==> config.mk <==
export PLATFORM = ihp-sg13g2
export DESIGN_NAME = uart_tx
export DESIGN_NICKNAME = d
export VERILOG_FILES = /design/src/rtl/uart_pkg.sv /design/src/rtl/tx_fifo.sv /design/src/rtl/uart_tx.sv
export SDC_FILE = /design/constraint.sdc
export NUM_CORES = 1
export LEC_CHECK = 0
export BUFFER_PORTS_ARGS = -buffer_cell sg13g2_buf_2
export CAP_MARGIN = 25
export CORE_MARGIN = 24
export CORE_UTILIZATION = 55
export DETAILED_ROUTE_END_ITERATION = 16
export PLACE_DENSITY = 0.86
export SLEW_MARGIN = 15
export SYNTH_ARGS = -nofsm -noshare
export SYNTH_HDL_FRONTEND = slang
export SYNTH_SLANG_ARGS = --single-unit
==> constraint.sdc <==
create_clock -name clk -period 2.6 [get_ports clk]
set_input_delay 0.26 -clock clk [delete_from_list [all_inputs] [get_ports clk]]
set_output_delay 0.26 -clock clk [all_outputs]
set_load 0.005 [all_outputs]
==> src/rtl/uart_pkg.sv <==
// uart_pkg: shared transmit FSM state type and default UART parameters.
package uart_pkg;
  typedef enum logic [1:0] {IDLE, START, DATA, STOP} tx_state_t;
  localparam int CLKS_PER_BIT_DEF = 868;
  localparam int FIFO_DEPTH_DEF = 4;
endpackage

==> src/rtl/tx_fifo.sv <==
// tx_fifo: byte FIFO with wrap-bit pointers and a combinational head output.
module tx_fifo #(
  parameter int DEPTH = 4
) (
  input  logic       clk,
  input  logic       rst,
  input  logic       push,
  input  logic       pop,
  input  logic [7:0] din,
  output logic [7:0] dout,
  output logic       full,
  output logic       empty
);
  localparam int AW = $clog2(DEPTH);
  logic [AW:0] wp, rp;
  logic [7:0] mem [DEPTH];
  logic rd, wr;
  assign full = (wp[AW-1:0] == rp[AW-1:0]) && (wp[AW] != rp[AW]);
  assign empty = wp == rp;
  assign dout = mem[rp[AW-1:0]];
  assign rd = pop && !empty;
  // a simultaneous pop frees the head slot, so a push into a full FIFO is taken then
  assign wr = push && (!full || rd);
  always_ff @(posedge clk)
    if (wr) mem[wp[AW-1:0]] <= din;
  always_ff @(posedge clk)
    if (rst) begin
      wp <= '0;
      rp <= '0;
    end else begin
      if (wr) wp <= wp + 1'b1;
      if (rd) rp <= rp + 1'b1;
    end
endmodule

==> src/rtl/uart_tx.sv <==
// uart_tx: buffered 8N1 serial transmitter with a registered line output.
module uart_tx
  import uart_pkg::*;
#(
  parameter int CLKS_PER_BIT = CLKS_PER_BIT_DEF,
  parameter int FIFO_DEPTH = FIFO_DEPTH_DEF
) (
  input  logic       clk,
  input  logic       rst,
  input  logic       tx_go,
  input  logic [7:0] txdata,
  output logic       tx_full,
  output logic       tx_busy,
  output logic       tx_done,
  output logic       txd
);
  localparam int CW = $clog2(CLKS_PER_BIT);
  localparam logic [CW-1:0] LAST = CW'(CLKS_PER_BIT - 1);
  tx_state_t state;
  logic [CW-1:0] cnt;
  logic [2:0] idx;
  logic [7:0] sh, head;
  logic empty, pop, bit_end;
  assign bit_end = cnt == LAST;
  assign pop = (state == IDLE) && !empty;
  assign tx_busy = (state != IDLE) || !empty;
  tx_fifo #(.DEPTH(FIFO_DEPTH)) fifo (
    .clk(clk),
    .rst(rst),
    .push(tx_go),
    .pop(pop),
    .din(txdata),
    .dout(head),
    .full(tx_full),
    .empty(empty)
  );
  always_ff @(posedge clk)
    if (rst) begin
      state <= IDLE;
      txd <= 1'b1;
      tx_done <= 1'b0;
      cnt <= '0;
      idx <= '0;
      sh <= '0;
    end else begin
      tx_done <= 1'b0;
      cnt <= (state == IDLE || bit_end) ? '0 : cnt + 1'b1;
      case (state)
        IDLE: if (!empty) begin
          state <= START;
          txd <= 1'b0;
          sh <= head;
          idx <= '0;
        end
        START: if (bit_end) begin
          state <= DATA;
          txd <= sh[0];
          sh <= sh >> 1;
        end
        DATA: if (bit_end) begin
          if (idx == 3'd7) begin
            state <= STOP;
            txd <= 1'b1;
          end else begin
            txd <= sh[0];
            sh <= sh >> 1;
            idx <= idx + 3'd1;
          end
        end
        STOP: if (bit_end) begin
          state <= IDLE;
          tx_done <= 1'b1;
        end
      endcase
    end
endmodule

==> results.sh, run 1 <==
export IMPL_status="finished with violations"
export IMPL_violations="fanout limit"
export IMPL_hold_buffers=0
export IMPL_grt_pass1_wl_um=13500
export IMPL_wl_um=8200
export IMPL_ys_types=32
export IMPL_relSlewSlack_pct=80.9
export IMPL_p_leak_nw=245
export IMPL_h_tree_depth=4
export IMPL_timing_fmax_mhz=641
export IMPL_nets=358
export IMPL_placed_area_mm2=0.00611
export IMPL_nFillCells=463
export IMPL_setup_slack_ns=1.04
export IMPL_post_place_ws_ns=1.07
export IMPL_dp_hpwl_um=5870
export IMPL_period_share_pct=60.0
export IMPL_dieArea_mm2=0.0222
export IMPL_initial_core_util_pct=56.5
export IMPL_clk_latency_ns=0.33
export IMPL_place_congestion=0.480
export IMPL_drive_gt1_share_pct=9.72
export IMPL_cts_buffers=17
export IMPL_syn_area_mm2=0.00560
export IMPL_vias=2047
export IMPL_fin_crit_ns=1.56
export IMPL_skew_ns=0.00730
export IMPL_startpoint_type="flip-flop"
export IMPL_clk_pin_slew_worst_paths_ns=0.03
export IMPL_yosysWarningCount=1
export IMPL_viasPerCell=5.69
export IMPL_avgSynthCellArea_um2=21.7
export IMPL_grt_max_degree=17
export IMPL_cts_resized=0
export IMPL_drc=0
export IMPL_holdWs_ns=0.147
export IMPL_synth_cells=258
export IMPL_finalSetupTns_ns=0
export IMPL_synth_top_cell_by_area="dfrbpq_1"
export IMPL_ant_nets=0
export IMPL_drv_fanout=1
export IMPL_clock_root_buffer="buf_4"
export IMPL_groute_usage_overall_pct=5.61
export IMPL_synthTopCellsByArea="dfrbpq_1 (57%), mux2_1 (11%), mux4_1 (5.4%)"
export IMPL_power_mw=3.15
export IMPL_syn2layout_area_growth_pct=17.5
export IMPL_die_x_um=149
export IMPL_core_area_mm2=0.00991
export IMPL_crit_fanout=8
export IMPL_holdCritPathClass="input pin to flip-flop"
export IMPL_cts_tree="built"
export IMPL_num_rows=26
export IMPL_routedWlPerCell_um=22.8
export IMPL_path_class="flip-flop to flip-flop"
export IMPL_cts_buffer_depth=2
export IMPL_worst_endpoint_required_ns=2.78
export IMPL_antenna_found_initial=0
export IMPL_power_density_mw_per_mm2=479
export IMPL_crit_path_end_kind="flip-flop"
export IMPL_io_pins=15
export IMPL_drv_cap=0
export IMPL_port_buffers=14
export IMPL_ys_ff_latch=65
export IMPL_firstDrtPassIters=4
export IMPL_finalSetupViolCount=0
export IMPL_cts_sinks=65
export IMPL_grt_ovfl_total=0
export IMPL_worstMarginPinSlew_ns=0.479
export IMPL_hold_violations=0
export IMPL_max_vdd_ir_drop_v=0.00269
export IMPL_crit_arrival_ns=1.74
export IMPL_n_tap_cell=0
export IMPL_diodes=0
export IMPL_synth_top_area_share_pct=56.9
export IMPL_slew_violations=0
export IMPL_ys_seq_area_share_pct=56.9
export IMPL_grt_pass1_vias=2161
export IMPL_die_y_um=149
export IMPL_rsz0062_at_grt="no"
export IMPL_postCtsSetupRepairBufs=0
export IMPL_final_cell_area_mm2=0.00658
export IMPL_drt_initial_drc_count=142
export IMPL_final_cell_mix="dfrbpq_1 (65), tiehi (65), mux2_1 (33), nor2_1 (28), inv_1 (21)"
## worst paths after layout
| check | startpoint | to | slack [ns] | depth (start not counted) |
|---|---|---|---|---|
| worst min register to register | cnt[0] | cnt[0] | 0.30 | 1 |
| worst min-delay path | txdata[7] | fifo.mem[2][7] | 0.15 | 2 |
| worst max-delay path | fifo.wp[0] | sh[5] | 1.04 | 5 |
| worst max register to register | fifo.wp[0] | sh[5] | 1.04 | 5 |
## per-stage QoR
stage          utilization, %  cells
4_1_cts                  66.4    360
3_3_place_gp             61.6    328
3_5_place_dp             61.6    328
6_report                 66.4    360
2_1_floorplan               -    322
5_1_grt                  66.4    360
## critical path, cell delays in order (launching register included)
cell and delay [ns]:
dfrbpq_1 0.25, xnor2_1 0.16, nand3b_1 0.27, nand2_1 0.22, nand3_1 0.30, a221oi_1 0.21
## power by group
part / switching [mW] / internal, mW / total [mW]
clock network: 0.291 / 0.480 / 0.771
registers: 0.137 / 1.71 / 1.84
logic: 0.222 / 0.315 / 0.537
total: 0.650 / 2.50 / 3.15
## kinds of logic (layout without fill, tap and decap cells)
family,Yosys count,count (layout),synth area share (%)
buffers and inverters,21,59,3.01
multiplexers,41,41,16.1
AO/OA/AOI/OAI,27,27,5.28
AND/OR/NAND/NOR,85,85,13.9
other,1,65,0.130
flip-flops,65,65,56.9
XOR/XNOR,18,18,4.66
## state kept, by name, summed over array words and instances (netlist names), named ones only
name	flops
state	2
idx	3
tx_done	1
fifo.rp	3
fifo.wp	3
sh	8
fifo.mem	32
cnt	10
txd	1
## Yosys cell counts
| cell | number |
|---|---|
| or3_1 | 2 |
| nand2_1 | 7 |
| a221oi_1 | 8 |
| nor2_1 | 28 |
| and4_2 | 1 |
| nand4_1 | 6 |
| a21oi_1 | 7 |
| tiehi | 1 |
| buf_1 | 9 |
| buf_2 | 3 |
| and2_2 | 1 |
| a21o_1 | 2 |
| o21ai_1 | 10 |
| nor2b_2 | 1 |
| nor2_2 | 1 |
| mux4_1 | 8 |
| nand2b_1 | 8 |
| nor3_1 | 4 |
| or4_1 | 2 |
| or2_1 | 2 |
| mux2_1 | 33 |
| buf_4 | 3 |
| xor2_1 | 8 |
| dfrbpq_1 | 65 |
| and4_1 | 2 |
| nor2b_1 | 1 |
| nand3b_1 | 2 |
| and3_1 | 3 |
| inv_1 | 6 |
| nand3_1 | 9 |
| and2_1 | 5 |
| xnor2_1 | 10 |
## final cells by class
cell class,instances,area (um2),share of cell area (%)
Sequential cell,65,3180,48.4
Multi-Input combinational cell,171,2240,34.1
Tie cell,65,472,7.17
Clock buffer,17,392,5.96
Timing Repair Buffer,21,178,2.70
Clock inverter,15,81.6,1.24
Inverter,6,32.7,0.496
## routing by layer
metal   up-vias  routed length, um  global-route usage, %
Metal1     1101                  -                      -
Metal2      908               4800                   15.0
Metal3       38               3240                   8.18
Metal4        0                162                 0.0629
Metal5        -                  0                      0
Note: power is estimated with default switching activity, not from simulation.
==> run 2, diff against run 1 <==
==> constraint.sdc (replaced) <==
create_clock -name clk -period 1.6 [get_ports clk]
set_input_delay 0.16 -clock clk [delete_from_list [all_inputs] [get_ports clk]]
set_output_delay 0.16 -clock clk [all_outputs]
set_load 0.005 [all_outputs]
==> results.sh, run 2 (synthesis gave the netlist of run 1 again) <==
export IMPL_placed_area_mm2=0.00614
export IMPL_drive_gt1_share_pct=10.2
export IMPL_largest_register_ffs=32
export IMPL_hold_buffers=0
export IMPL_drv_cap=0
export IMPL_drt_initial_drc_count=127
export IMPL_nFillCells=459
export IMPL_antenna_found_initial=0
export IMPL_cts_buffer_depth=2
export IMPL_seq_power_share_pct=58.1
export IMPL_firstDrtPassIters=4
export IMPL_cts_tree="built"
export IMPL_num_rows=26
export IMPL_diodes=0
export IMPL_core_area_mm2=0.00991
export IMPL_crit_path_top_delay_cell="nand3_1"
export IMPL_wl_metal2_um=4860
export IMPL_final_cells=364
export IMPL_relSlewSlack_pct=81.0
export IMPL_max_stage_delay_ns=0.42
export IMPL_viasPerCell=5.63
export IMPL_max_vdd_ir_drop_v=0.00473
export IMPL_clock_root_buffer="buf_4"
export IMPL_final_cell_area_mm2=0.00661
export IMPL_period_share_pct=88.5
export IMPL_dp_hpwl_um=6070
export IMPL_cp_buffers_inverters=0
export IMPL_wl_um=8330
export IMPL_p_clk_share_pct=24.6
export IMPL_place_congestion=0.480
export IMPL_crit_fanout=8
export IMPL_setup_slack_ns=0.183
export IMPL_groute_usage_overall_pct=5.69
export IMPL_holdWs_ns=0.0432
export IMPL_clk_pin_slew_worst_paths_ns=0.03
export IMPL_cts_resized=0
export IMPL_p_int_mw=4.08
export IMPL_combPwrFrac_pct=17.4
export IMPL_critPathTopFamily="simple AND/OR/NAND/NOR gates"
export IMPL_dieArea_mm2=0.0222
export IMPL_placedCellCount=332
export IMPL_slew_violations=0
export IMPL_cts_sinks=65
export IMPL_status="finished with violations"
export IMPL_n_tap_cell=0
export IMPL_postCtsSetupRepairBufs=0
export IMPL_hold_violations=0
export IMPL_timing_fmax_mhz=706
export IMPL_grt_ovfl_total=0
export IMPL_violations="fanout limit"
export IMPL_crit_arrival_ns=1.63
export IMPL_drc=0
export IMPL_power_mw=5.15
export IMPL_skew_ns=0.00388
export IMPL_drv_fanout=1
export IMPL_routedWlPerCell_um=22.9
export IMPL_grt_max_degree=17
export IMPL_crit_chain="xnor2_1, nand4_1, and2_1, nand3_1, mux2_1"
export IMPL_worstMarginPinSlew_ns=0.476
export IMPL_grt_pass1_vias=2168
export IMPL_final_cell_mix="dfrbpq_1 (65), tiehi (65), mux2_1 (33), nor2_1 (28), inv_1 (21)"
export IMPL_finalSetupViolCount=0
export IMPL_switching_share_pct=20.9
export IMPL_finalSetupTns_ns=0
export IMPL_h_tree_depth=4
export IMPL_holdCritPathClass="input pin to flip-flop"
export IMPL_die_y_um=149
export IMPL_clk_latency_ns=0.33
export IMPL_utilization_pct=66.8
export IMPL_die_x_um=149
export IMPL_power_density_mw_per_mm2=779
export IMPL_path_class="flip-flop to flip-flop"
export IMPL_rsz0062_at_grt="no"
export IMPL_p_switching_mw=1.08
export IMPL_vias=2049
export IMPL_fin_crit_ns=1.42
export IMPL_initial_core_util_pct=56.5
export IMPL_port_buffers=14
export IMPL_metal3_length_um=3250
export IMPL_startpoint_type="flip-flop"
export IMPL_ant_nets=0
export IMPL_worst_endpoint_required_ns=1.81
export IMPL_syn2layout_area_growth_pct=18.1
export IMPL_nets=362
export IMPL_p_leak_nw=244
export IMPL_post_place_ws_ns=0.176
export IMPL_io_pins=15
export IMPL_grt_pass1_wl_um=13700
export IMPL_cts_buffers=17
export IMPL_crit_path_end_kind="flip-flop"
export IMPL_wl_metal4_um=214
run 2: metal layers:
layer | vias up | GRT usage (%) | share of wire [%]
Metal1 | 1110 | - | -
Metal2 | 900 | 15.8 | 58
Metal3 | 37 | 7.83 | 39
Metal4 | 2 | 0.0838 | 2.6
Metal5 | - | 0 | 0.11
run 2: path summary, 6_finish.rpt:
path | depth (start not counted) | slack (ns) | from | to
max reg2reg | 5 | 0.18 | fifo.wp[0] | fifo.mem[2][2]
max | 5 | 0.18 | fifo.wp[0] | fifo.mem[2][2]
min | 2 | 0.04 | txdata[3] | fifo.mem[2][3]
min reg2reg | 1 | 0.30 | cnt[0] | cnt[0]
run 2: worst reg2reg max path, stage by stage (launching register included):
cell      delay (ns)
dfrbpq_1        0.25
xnor2_1         0.15
nand4_1         0.10
and2_1          0.15
nand3_1         0.42
mux2_1          0.22
run 2: power by group through the flow:
stage | combinational (mW) | sequential (mW) | clock (mW)
2_1_floorplan | 0.803 | 2.90 | 0
3_3_place_gp | 0.853 | 3.00 | 0
3_5_place_dp | 0.891 | 3.02 | 0
4_1_cts | 0.901 | 3.00 | 1.29
5_1_grt | 0.993 | 3.03 | 1.37
6_report | 0.896 | 2.99 | 1.27
run 2: layout make-up:
| type | count | area (um2) | share of cell area (%) |
|---|---|---|---|
| sequential | 65 | 3180 | 48.1 |
| timing repair buffer | 25 | 210 | 3.18 |
| clock buffer | 17 | 392 | 5.93 |
| clock inverter | 15 | 81.6 | 1.23 |
| multi-input combinational | 171 | 2240 | 33.9 |
| tie | 65 | 472 | 7.13 |
| inverter | 6 | 32.7 | 0.494 |
